<file path="src/rtl/clk_gen_pkg.sv">
// clk_gen_pkg: shared state type and default widths for the ring-oscillator measurement blocks
// Contents: clk_gen_fm_state_e (meter FSM states), CLK_GEN_CNT_W / CLK_GEN_WIN_W default widths
package clk_gen_pkg;
    localparam int CLK_GEN_CNT_W = 16;
    localparam int CLK_GEN_WIN_W = 16;
    typedef enum logic [1:0] {IDLE, MEASURE, DONE} clk_gen_fm_state_e;
endpackage

</file>
<file path="src/rtl/clk_gen_sync_edge.sv">
// clk_gen_sync_edge: 2-flop synchroniser plus previous flop, single-cycle rising-edge pulse
// Ports: clk_i system clock, reset_i sync active-high reset, d_i asynchronous input,
//        rise_o one-cycle pulse when the synchronised input goes 0->1
module clk_gen_sync_edge (
    input  logic clk_i,
    input  logic reset_i,
    input  logic d_i,
    output logic rise_o
);
    logic r_s1;
    logic r_s2;
    logic r_prev;
    always_ff @(posedge clk_i) begin
        if (reset_i) begin
            r_s1   <= 1'b0;
            r_s2   <= 1'b0;
            r_prev <= 1'b0;
        end else begin
            r_s1   <= d_i;
            r_s2   <= r_s1;
            r_prev <= r_s2;
        end
    end
    assign rise_o = r_s2 & ~r_prev;
endmodule

</file>
<file path="src/rtl/clk_gen_freq_meter.sv">
// clk_gen_freq_meter: counts ring-oscillator rising edges over a window of clk_i cycles
// Ports: clk_i/reset_i clock and sync active-high reset; osc_i async oscillator output;
//        window_i/start_i measurement request; busy_o, v_o, count_o, sat_o result; yumi_i result accept
module clk_gen_freq_meter
    import clk_gen_pkg::*;
#(
    parameter int CNT_W = CLK_GEN_CNT_W,
    parameter int WIN_W = CLK_GEN_WIN_W
) (
    input  logic             clk_i,
    input  logic             reset_i,
    input  logic             osc_i,
    input  logic [WIN_W-1:0] window_i,
    input  logic             start_i,
    output logic             busy_o,
    output logic             v_o,
    output logic [CNT_W-1:0] count_o,
    output logic             sat_o,
    input  logic             yumi_i
);
    clk_gen_fm_state_e r_state;
    clk_gen_fm_state_e w_next;
    logic [WIN_W-1:0]  r_win;
    logic [CNT_W-1:0]  r_cnt;
    logic              r_sat;
    logic              w_rise;
    clk_gen_sync_edge u_sync (
        .clk_i  (clk_i),
        .reset_i(reset_i),
        .d_i    (osc_i),
        .rise_o (w_rise)
    );
    always_comb begin
        w_next = r_state;
        if (r_state == IDLE && start_i)
            w_next = (window_i == '0) ? DONE : MEASURE;
        else if (r_state == MEASURE && r_win == WIN_W'(1))
            w_next = DONE;
        else if (r_state == DONE && yumi_i)
            w_next = IDLE;
    end
    // sat marks an edge lost to saturation; a count that lands exactly on all-ones is still exact
    always_ff @(posedge clk_i) begin
        if (reset_i) begin
            r_state <= IDLE;
            r_win   <= '0;
            r_cnt   <= '0;
            r_sat   <= 1'b0;
        end else begin
            r_state <= w_next;
            if (r_state == IDLE && start_i) begin
                r_win <= window_i;
                r_cnt <= '0;
                r_sat <= 1'b0;
            end else if (r_state == MEASURE) begin
                r_win <= r_win - WIN_W'(1);
                if (w_rise) begin
                    if (&r_cnt) r_sat <= 1'b1;
                    else r_cnt <= r_cnt + CNT_W'(1);
                end
            end
        end
    end
    assign busy_o  = (r_state != IDLE);
    assign v_o     = (r_state == DONE);
    assign count_o = r_cnt;
    assign sat_o   = r_sat;
endmodule
</file>
<file path="config.mk">
export PLATFORM = ihp-sg13g2
export DESIGN_NAME = clk_gen_freq_meter
export DESIGN_NICKNAME = d
export VERILOG_FILES = /design/src/rtl/clk_gen_pkg.sv /design/src/rtl/clk_gen_sync_edge.sv /design/src/rtl/clk_gen_freq_meter.sv
export SDC_FILE = /design/constraint.sdc
export NUM_CORES = 1
export LEC_CHECK = 0
export BUFFER_PORTS_ARGS = -buffer_cell sg13g2_buf_2
export CAP_MARGIN = 15
export CORE_MARGIN = 20
export CORE_UTILIZATION = 40
export DETAILED_ROUTE_END_ITERATION = 10
export PLACE_DENSITY_LB_ADDON = 0.08
export SKIP_LAST_GASP = 1
export SYNTH_ARGS = -nofsm -noshare
export SYNTH_HDL_FRONTEND = slang
export SYNTH_SLANG_ARGS = --single-unit
</file>
<file path="constraint.sdc">
create_clock -name clk_i -period 2.1 [get_ports clk_i]
set_input_delay 0.315 -clock clk_i [delete_from_list [all_inputs] [get_ports clk_i]]
set_output_delay 0.315 -clock clk_i [all_outputs]
set_load 0.03 [all_outputs]
</file>
* Word-level counts from Yosys, hierarchy flattened
Cells that the tools add are included.
** Cells by class
- Add/sub/neg operators :: 2
- Equality and inequality tests :: 3
- Muxes and demuxes :: 6
- Bitwise gates (word level) :: 3
- Reduce and logical (&&, ||, !) cells :: 12
** Operator list (count)
- $mux W16 :: 2
- $reduce_and A18 Y1 :: 1
- $add A16 B1 Y16 const B :: 1
- $eq A16 B1 Y1 const B :: 1
- $logic_not A16 Y1 :: 1
- $reduce_and A16 Y1 :: 1
- $sub A16 B1 Y16 const B :: 1
- $mux W2 :: 4
- $reduce_bool A2 Y1 :: 2
- $logic_and A1 B1 Y1 :: 3
- $reduce_and A3 Y1 :: 1
- $reduce_bool A3 Y1 :: 1
- $eq A2 B1 Y1 const B :: 1
- $eq A2 B2 Y1 const B :: 1
- $logic_not A2 Y1 :: 1
- $not A1 Y1 :: 2
- $reduce_or A2 Y1 :: 1
- $and A1 B1 Y1 :: 1
** Storage, ports and cells
- Register bits :: 38
- Bits of input ports :: 21
- Output and inout bits :: 19
- Logic and storage cells :: 33

* Longest topological paths before layout
Gate-level depths: netlist of the first run.
- Word-level depth :: 5
- Gate-level depth with buffers :: 8

* Hierarchy
From an unflattened synthesis of the first run, not the netlist that was laid out.
** Second synthesis, totals
- Cells, all modules :: 232
- Area, all modules :: 3744.8 µm²
** Modules (own cells, without submodules)
- clk_gen_freq_meter :: instances 1, cells each 224, area an instance 3547.0 µm², seq. area each 1714.6 µm²
- clk_gen_sync_edge :: instances 1, cells each 8, area an instance 197.8 µm², seq. area each 147.0 µm²

* Worst setup path before layout of the first run
No wires, ideal clock.
- Path type :: reg2reg
- Start point :: register r_cnt[0] (netlist: count_o[0])
- End point :: register r_cnt[14] (netlist: count_o[14])
- Setup time :: 0.124 ns
- Data arrival time :: 1.224 ns
- Data required time :: 1.976 ns
- Slack :: 0.752 ns
- Stages on the path, launching flop included :: 7
- Buffers on the path :: 1
- Cells stage by stage :: dfrbpq_1 > and3_1 > buf_2 > nand4_1 > nor4_2 > and2_1 > nor3_2
** Between the ends
- Word-level cells in the longest chain between the ends :: 3
- Elaborated cells between the ends (all ways) :: 4
** Ends and longest elaborated chain
- start, declared :: RTL line clk_gen_freq_meter.sv:24 : logic [CNT_W-1:0] r_cnt;
- start signal, assigned :: RTL line clk_gen_freq_meter.sv:59 : else r_cnt <= r_cnt + CNT_W'(1);
- branches (longest 3 deep; another with $add A16 B1 Y16)
Several ways; the timed one is not identified.
A chain may end at the register's enable or synchronous reset.

* Final worst setup path of the first run
- Start point :: register r_state[0]
- End point :: register r_cnt[1] (netlist: count_o[1])
** Between the ends
- Word-level cells in the longest chain between the ends :: 3
- Elaborated cells between the ends (all ways) :: 5
** Ends and longest elaborated chain
- start, declared :: RTL line clk_gen_freq_meter.sv:21 : clk_gen_fm_state_e r_state;
- start signal, assigned :: RTL line clk_gen_freq_meter.sv:50 : r_state <= w_next;
- $logic_not A2 Y1 :: RTL line clk_gen_freq_meter.sv:51 : if (r_state == IDLE && start_i) begin
- $logic_and A1 B1 Y1 :: RTL line clk_gen_freq_meter.sv:51
- $reduce_or A2 Y1 (no source line)
Several ways; a longest one is shown, not always the timed one.

==> flow_summary_export.csv, run 1 <==
group,metric,value,unit
outcome,status,"finished clean",
min_path,worstHoldPathCells,2,
layout,final_core_util,0.499,
yosys,ys_types,31,
floorplanning,dieArea,19100,um2
critical_path,critical_path_class,"register to register",
critical_path,reg2reg_depth,7,
critical_path,worstSetupStartpointType,"register",
yosys,yosysSeqAreaShare,0.483,
yosys,ys_ff_latch,38,
yosys,synth-warning-count,1,
routing,first_pass_iters,4,
power,power_density,327,nW/um2
power,ir_worst_vdd,1.80,mV
sta,rsz0062_at_grt,"false",
yosys,yosysMostFrequentCell,"dfrbpq_1",
yosys,synth_top_area_frac,0.483,
job,maxCapViolCount,0,
power,p_leak,300,nW
global_route,grt_pass1_vias,1939,
placed_design,dp_slack,0.660,ns
critical_path,worstPathRequired,2.20,ns
clocking,cts_buffers,9,
sta,fmax,0.704,GHz
sta,slew_headroom,0.844,
global_route,grt.overflow.total,0,
clocking,post-cts-setup-buffers,0,
routing,drtAntennaViolNets,0,
floorplanning,die_x,138,um
routing,dr.max_layer_used,"Metal5",
yosys,synth.area.top_cells,"dfrbpq_1, a21oi_1, nor2_1",
critical_path,r2r_slack,0.68,ns
placed_design,io_buffers,39,
clocking,clk_path_buf_depth,2,
clocking,clock_latency,0.23,ns
layout,finalNetCount,349,
yosys,synth.avg_cell_area,16.1,um2
global_route,grt_max_degree,9,
sta,worst_slack,0.680,ns
clocking,clkSinkCount,38,
sta,fin_crit,1.42,ns
routing,wl_metal4,89,um
clocking,cts_tree,"built",
layout,area_growth,19.7,%
layout,seqCellArea,1860,um2
clocking,clkTransAtPathRegs,0.04,ns
global_route,grtUsageTotal,0.0529,
floorplanning,initial_core_util,0.417,
sta,skew,0.00691,ns
yosys,syn_inst,239,
sta,period_share,0.676,
routing,via_per_inst,5.62,
floorplanning,num_rows,25,
sta,slew_violations,0,
critical_path,reg2reg_to,"count_o[1]",
routing,drt-metal2-wl,3.91,mm
clocking,root_buffer,"buf_4",
sta,tightest_slew,0.392,ns
layout,multi_input_area,1850,um2
floorplanning,die_h,138,um
global_route,antenna_found_initial,0,
min_path,hp-class,"primary input to register",
clocking,htreeDepth,3,
critical_path,crit_fanout,8,
sta,holdWs,0.239,ns
critical_path,r2r_start,"r_state[0]",
yosys,synth_commonest_cells,"dfrbpq_1, nor2_1, a21oi_1",
routing,vias,1843,
min_path,worstHoldEndpoint,"u_sync.r_s1",
routing,routed_wl,7.07,mm
sta,finalHoldViolCount,0,
clocking,cts_resized,0,
yosys,yosysTopAreaCell,"dfrbpq_1",
floorplanning,boundaryPins,40,
placed_design,gp_congestion,0.487,
placed_design,dpl.hpwl,5.62,mm
layout,diodes,0,
critical_path,critical_path_arrival,1.52,ns
sta,setup_violations,0,
routing,drt_iter0_markers,92,
clocking,holdBufCountCts,0,
floorplanning,nWellTaps,0,
layout,n_fill_cell,567,
floorplanning,core_area,9250,um2
layout,drive_gt1_frac,0.171,
critical_path,end_kind,"register",
routing,metal3_length,3.06,mm
global_route,grt_pass1_wl,11.5,mm
yosys,syn-cell-area,3860,um2
sta,finalSetupTns,0,ns
min_path,min_from,"osc_i",
routing,wl_per_cell,21.6,um
routing,drc,0,
yosys,synth-main-ff-cell,"dfrbpq_1",
sta,drv_fanout,0,
==> routing by layer <==
layer / global-route usage / up-vias
Metal2: 0.137 / 795
Metal3: 0.0819 / 26
Metal1: - / 1018
Metal4: 0 / 4
Metal5: 0 / -
==> flip-flops by register name, indices dropped and copies added (netlist names) <==
| signal | flops |
|---|---|
| count_o | 16 |
| r_win | 16 |
| r_state | 2 |
| sat_o | 1 |
| u_sync.r_prev | 1 |
| u_sync.r_s1 | 1 |
| u_sync.r_s2 | 1 |
==> layout make-up <==
type	count	share of cell area
timing repair buffer	51	0.0955
clock buffer	9	0.0283
sequential	38	0.403
inverter	9	0.0106
clock inverter	2	0.00236
tie	38	0.0597
multi-input combinational	181	0.400
==> worst max path at each step <==
stage | slack [ns] | depth (start not counted) | to | startpoint
floorplan | 0.75 | 6 | count_o[14] | count_o[0]
global placement | 0.69 | 5 | count_o[14] | count_o[0]
detailed placement | 0.66 | 7 | count_o[1] | start_i
CTS | 0.66 | 7 | count_o[1] | r_state[0]
global route | 0.49 | 7 | count_o[7] | r_state[0]
finish | 0.68 | 7 | count_o[1] | r_state[0]
==> power by group <==
| group | switching, mW | internal [mW] | total [mW] |
|---|---|---|---|
| Clock | 0.166 | 0.160 | 0.326 |
| Sequential | 0.0197 | 1.02 | 1.04 |
| Combinational | 0.0824 | 0.0595 | 0.142 |
==> logic make-up (layout without fill, tap and decap cells) <==
group | Yosys count | count (layout) | synth area share
and+or+nand+nor | 118 | 118 | 0.301
buffers and inverters | 19 | 71 | 0.0362
xor gates and xnor gates | 16 | 16 | 0.0602
AOI/OAI and AO/OA | 47 | 47 | 0.118
other | 1 | 38 | 0.00188
DFF | 38 | 38 | 0.483
==> critical path: stages, from the launching register on <==
cell	delay (ns)
dfrbpq_1	0.19
buf_1	0.15
or2_1	0.13
or2_1	0.16
nand2_1	0.26
buf_1	0.19
buf_1	0.14
nor2_1	0.07
==> placed cells by master (no fill, tap or decap) <==
| cell type | netlist | final |
|---|---|---|
| nor4_1 | 9 | 9 |
| inv_1 | 9 | 11 |
| nor2b_1 | 10 | 10 |
| and3_1 | 5 | 5 |
| tiehi | 1 | 38 |
| buf_4 | 0 | 9 |
| or4_1 | 2 | 2 |
| or3_1 | 2 | 2 |
| or2_1 | 4 | 4 |
| dfrbpq_1 | 38 | 38 |
| nand4_1 | 11 | 11 |
| nand3_1 | 7 | 7 |
| nor3_1 | 13 | 13 |
| buf_2 | 1 | 39 |
| o21ai_1 | 14 | 14 |
| nor2b_2 | 2 | 2 |
| nor3_2 | 1 | 1 |
| nand3b_1 | 1 | 1 |
| a22oi_1 | 3 | 3 |
| a21oi_1 | 26 | 26 |
| and2_1 | 6 | 6 |
| nor2_1 | 28 | 28 |
| xor2_1 | 3 | 3 |
| nor4_2 | 4 | 4 |
| nand2_1 | 7 | 7 |
| buf_1 | 8 | 12 |
| xnor2_1 | 13 | 13 |
| nor2_2 | 1 | 1 |
| and4_1 | 2 | 2 |
| a221oi_1 | 4 | 4 |
| nand2b_1 | 3 | 3 |
==> per-stage QoR <==
step	power (mW)	cells	cell area (um2)
6_report	1.51	328	4620
2_1_floorplan	1.15	276	4120
5_1_grt	1.57	328	4620
3_3_place_gp	1.19	317	4470
3_5_place_dp	1.19	317	4470
4_1_cts	1.52	328	4620
Power figures use the tool's default switching activity.
==> inputs of run 2 (changes only) <==
==> constraint.sdc (replaced) <==
create_clock -name clk_i -period 1.2 [get_ports clk_i]
set_input_delay 0.18 -clock clk_i [delete_from_list [all_inputs] [get_ports clk_i]]
set_output_delay 0.18 -clock clk_i [all_outputs]
set_load 0.03 [all_outputs]
==> run 2 against run 1 <==
Net effect:
- first-iteration DRC count grew 15%
- sequential power up 75%
- clock power rose by 94%
- total power up 81%
- register-to-register slack worse by 0.59 ns
- final cell count rose by 9.5%
- global-route usage up 0.13 points
- worst hold slack worse by 0.14 ns
- non-clock buffer count rose by 27
==> flow_summary_export.csv, run 2 (synthesized netlist as in run 1, its figures left out) <==
group,metric,value,unit
critical_path,cpMostUsedCell,"buf_1",
layout,diodes,0,
critical_path,crit_slowest_cell,"dfrbpq_1",
routing,drt-metal2-wl,4.04,mm
clocking,clk_path_buf_depth,2,
job,maxCapViolCount,0,
sta,skew,0.00563,ns
sta,finalHoldViolCount,0,
clocking,htreeDepth,3,
power,power_density,560,nW/um2
floorplanning,dieArea,19100,um2
min_path,min_from,"osc_i",
routing,wl_metal4,78,um
global_route,grt_max_degree,9,
layout,drive_gt1_frac,0.201,
global_route,grt_pass1_wl,11.7,mm
critical_path,crit_fanout,5,
floorplanning,num_rows,25,
power,ir_worst_vdd,2.96,mV
critical_path,r2r_slack,0.09,ns
sta,setup_violations,0,
routing,vias,1926,
clocking,root_buffer,"buf_4",
layout,finalNetCount,376,
global_route,antenna_found_initial,0,
placed_design,io_buffers,39,
global_route,grt_pass1_vias,1946,
critical_path,worstPathRequired,1.02,ns
floorplanning,boundaryPins,40,
placed_design,place_area,4680,um2
sta,fmax,0.886,GHz
clocking,clkTransAtPathRegs,0.04,ns
floorplanning,core_area,9250,um2
sta,fin_crit,1.13,ns
outcome,status,"finished clean",
sta,slew_headroom,0.895,
floorplanning,initial_core_util,0.417,
sta,holdWs,0.0992,ns
critical_path,r2r_start,"r_win[4]",
sta,rsz0062_at_grt,"false",
routing,wl_per_cell,20.8,um
critical_path,cpPeakStageDelay,0.19,ns
clocking,clock_latency,0.23,ns
sta,period_share,0.941,
power,p_leak,285,nW
routing,drt_iter0_markers,106,
sta,tightest_slew,0.262,ns
layout,final_common_cell,"buf_2",
routing,drtAntennaViolNets,0,
critical_path,worstSetupStartpointType,"register",
routing,routed_wl,7.47,mm
layout,finish.instance_area,4880,um2
clocking,cts_buffers,9,
routing,drc,0,
min_path,worstHoldPathCells,2,
global_route,grtUsageTotal,0.0542,
layout,final_core_util,0.528,
routing,metal3_length,3.35,mm
routing,first_pass_iters,4,
floorplanning,die_h,138,um
layout,layout_common_cells,"buf_2, tiehi, buf_1, dfrbpq_1, nor2_1",
min_path,hp-class,"primary input to register",
critical_path,critical_path_class,"register to output port",
critical_path,reg2reg_depth,6,
critical_path,reg2reg_to,"r_win[14]",
placed_design,dpl.hpwl,5.76,mm
floorplanning,die_x,138,um
sta,drv_fanout,0,
critical_path,path_cells,"buf_1 > buf_1 > inv_1 > nor2_1 > buf_2",
global_route,grt.overflow.total,0,
clocking,clkSinkCount,38,
power,total_power,2.73,mW
min_path,worstHoldEndpoint,"u_sync.r_s1",
critical_path,end_kind,"output port",
clocking,cts_tree,"built",
sta,slew_violations,0,
routing,via_per_inst,5.36,
layout,area_growth,26.7,%
critical_path,critical_path_arrival,0.95,ns
floorplanning,nWellTaps,0,
placed_design,gp_congestion,0.534,
## run 2: cell type report
type / instances / area, um2
fillers: 579 / 4370
flip-flops and latches: 38 / 1880
multi-input cells: 181 / 1860
repair buffers: 78 / 655
tie cells: 38 / 276
clock buffers: 13 / 160
inverters: 9 / 49.0
clock inverters: 2 / 10.9
## run 2: power breakdown
part	switching, mW	internal [mW]	total [mW]
sequential	0.0311	1.79	1.82
clock	0.315	0.317	0.633
combinational	0.161	0.123	0.285
## run 2: repair_timing
item	4_1_cts	5_1_grt
resized for setup	0	3
hold buffers	0	0
setup buffers	0	2
endpoints found under the setup margin	0	15
## run 2: critical path: cells and delay by family (launching register included)
| family | cells | cell delay, ns |
|---|---|---|
| buffers and inverters | 4 | 0.43 |
| flip-flops | 1 | 0.19 |
| AND/OR/NAND/NOR | 1 | 0.10 |
## run 2: metrics by stage
step                      instances  setup TNS (ns)  setup WS (ns)
after global placement          342        -0.00389       -0.00389
after detailed placement        342         -0.0110        -0.0110
after global routing            359               0       0.000821
after floorplan                 276          -0.274        -0.0683
after CTS                       357               0         0.0150
final                           359               0         0.0712
## run 2: worst max-delay path by stage
stage	start	endpoint	slack, ns	depth (start not counted)
finish	r_state[1]	v_o	0.07	5
global route	r_state[1]	v_o	0.0008	5
CTS	r_win[4]	r_state[1]	0.02	5
detailed placement	window_i[11]	r_state[1]	-0.01	6
global placement	window_i[11]	r_state[1]	-0.004	6
floorplan	count_o[1]	count_o[14]	-0.07	6
## run 2: metal layers
layer / track usage / vias up / share of wire
Metal5: 0 / - / 0
Metal4: 0 / 0 / 0.010
Metal3: 0.0872 / 14 / 0.45
Metal2: 0.136 / 829 / 0.54
Metal1: - / 1083 / -
==> inputs of run 3 (changes only) <==
--- a/config.mk
+++ b/config.mk
@@ -7,9 +7,10 @@
 export LEC_CHECK = 0
 export BUFFER_PORTS_ARGS = -buffer_cell sg13g2_buf_2
 export CAP_MARGIN = 15
-export CORE_MARGIN = 20
-export CORE_UTILIZATION = 40
+export CORE_MARGIN = 25
+export CORE_UTILIZATION = 30
 export DETAILED_ROUTE_END_ITERATION = 10
+export MAX_ROUTING_LAYER = Metal4
 export PLACE_DENSITY_LB_ADDON = 0.08
 export SKIP_LAST_GASP = 1
 export SYNTH_ARGS = -nofsm -noshare
==> run 3 against run 2 <==
Net effect:
- die area is 40% higher
- critical endpoint is now r_win[9]
- first-iteration DRC count decreased by 25%
- sequential share of layout area is 0.59 points lower
- critical path depth up 1
- combinational power up 4%
- worst hold slack about the same
- wire length increased by 6.8%
- clock skew is 0.00073 ns higher
- via count rose by 2.0%
- critical path type is now register to register
- global-route usage grew 0.43 points
==> flow_summary_export.csv, run 3 (synthesized netlist as in run 1, its figures left out) <==
group,metric,value,unit
global_route,antenna_found_initial,0,
min_path,hp-class,"primary input to register",
clocking,cts_tree,"built",
critical_path,path_cells,"or3_1 > nor4_2 > buf_1 > nor2b_1 > xnor2_1 > a21oi_1",
clocking,htreeDepth,3,
sta,finalSetupTns,0,ns
global_route,grt_max_degree,9,
floorplanning,nWellTaps,0,
power,power_density,554,nW/um2
floorplanning,dieArea,26700,um2
critical_path,crit_fanout,4,
job,maxCapViolCount,0,
clocking,cts_buffers,9,
critical_path,critical_path_class,"register to register",
layout,layout_common_cells,"buf_2, buf_1, tiehi, nor2_1, dfrbpq_1",
clocking,holdBufCountCts,0,
clocking,root_buffer,"buf_4",
routing,drc,0,
critical_path,worstPathRequired,1.31,ns
layout,area_growth,29.0,%
sta,slew_headroom,0.914,
sta,skew,0.00636,ns
placed_design,gp_congestion,0.598,
sta,setup_violations,0,
routing,routed_wl,7.97,mm
layout,diodes,0,
global_route,grt_pass1_wl,12.6,mm
routing,via_per_inst,5.35,
power,ir_worst_vdd,3.81,mV
sta,holdWs,0.0995,ns
layout,finalNetCount,383,
sta,finalHoldViolCount,0,
sta,rsz0062_at_grt,"true",
routing,first_pass_iters,4,
layout,final_common_cell,"buf_2",
global_route,grt_pass1_vias,2048,
routing,vias,1964,
critical_path,crit_family,"simple AND/OR/NAND/NOR gates",
critical_path,cp_num_buf_inv,1,
routing,drtAntennaViolNets,0,
layout,fin_cells,367,
power,p_leak,474,nW
floorplanning,boundaryPins,40,
clocking,clk_path_buf_depth,2,
critical_path,crit_slowest_cell,"nor4_2",
layout,finish.instance_area,4980,um2
floorplanning,num_rows,29,
placed_design,place_area,4710,um2
sta,period_share,0.970,
floorplanning,core_area,12400,um2
routing,wl_per_cell,21.7,um
power,total_power,2.75,mW
sta,drv_fanout,0,
outcome,status,"finished clean",
clocking,clkSinkCount,38,
routing,drt_iter0_markers,79,
floorplanning,die_h,163,um
placed_design,io_buffers,39,
floorplanning,initial_core_util,0.312,
critical_path,cpPeakStageDelay,0.24,ns
clocking,clkTransAtPathRegs,0.04,ns
placed_design,placedCellCount,342,
sta,slew_violations,0,
critical_path,critical_path_arrival,1.28,ns
sta,fin_crit,1.16,ns
global_route,grt.overflow.total,0,
sta,fmax,0.860,GHz
global_route,grtUsageTotal,0.0585,
layout,drive_gt1_frac,0.213,
critical_path,end_kind,"register",
sta,tightest_slew,0.217,ns
placed_design,dpl.hpwl,6.27,mm
critical_path,worstSetupStartpointType,"register",
floorplanning,die_x,163,um
clocking,clock_latency,0.23,ns
[run 3: cell types whose count changed in the layout (fill, tap and decap cells not counted)]
cell	change
nand2_1	-1
buf_1	+6
nand2_2	+1
buf_4	+1
dfrbpq_1	-3
buf_8	+1
dfrbpq_2	+3
[run 3: final timing paths]
check	depth (start not counted)	start	slack (ns)	end
hold / removal	2	osc_i	0.1	u_sync.r_s1
hold reg to reg	1	u_sync.r_s1	0.26	u_sync.r_s2
setup reg to reg	6	r_win[2]	0.04	r_win[9]
setup / recovery	6	r_win[2]	0.04	r_win[9]
[run 3: metrics by stage]
stage	setup WS (ns)	util
finish	0.0366	0.402
global route	-0.0350	0.402
CTS	0.0170	0.395
global placement	0.00463	0.381
floorplan	-0.0683	-
detailed placement	0.0352	0.381
[run 3: timing repair]
item	in CTS	in global routing
hold endpoints to repair	0	0
resized for setup	0	7
setup buffers	0	9
endpoints found under the setup margin	0	18
[run 3: where the power goes]
| part | total [mW] | switching (mW) | internal (mW) |
|---|---|---|---|
| clock network | 0.639 | 0.312 | 0.327 |
| logic | 0.297 | 0.166 | 0.131 |
| registers | 1.82 | 0.0303 | 1.79 |
[run 3: worst reg2reg max path, stage delays in order (launching register included)]
cell	delay, ns
dfrbpq_2	0.20
or3_1	0.21
nor4_2	0.24
buf_1	0.12
nor2b_1	0.11
xnor2_1	0.10
a21oi_1	0.07
[run 3: routing by layer]
| layer | global-route usage | routed length, um |
|---|---|---|
| Metal2 | 0.100 | 4300 |
| Metal4 | 0 | 99 |
| Metal5 | - | 0 |
| Metal3 | 0.0713 | 3570 |
[run 3: final cells by class]
class	instances	area, um2
clock buffers	14	167
clock inverters	2	10.9
fillers	816	7390
inverters	9	49.0
multi-input cells	181	1860
flip-flops and latches	38	1880
tie cells	38	276
repair buffers	85	729
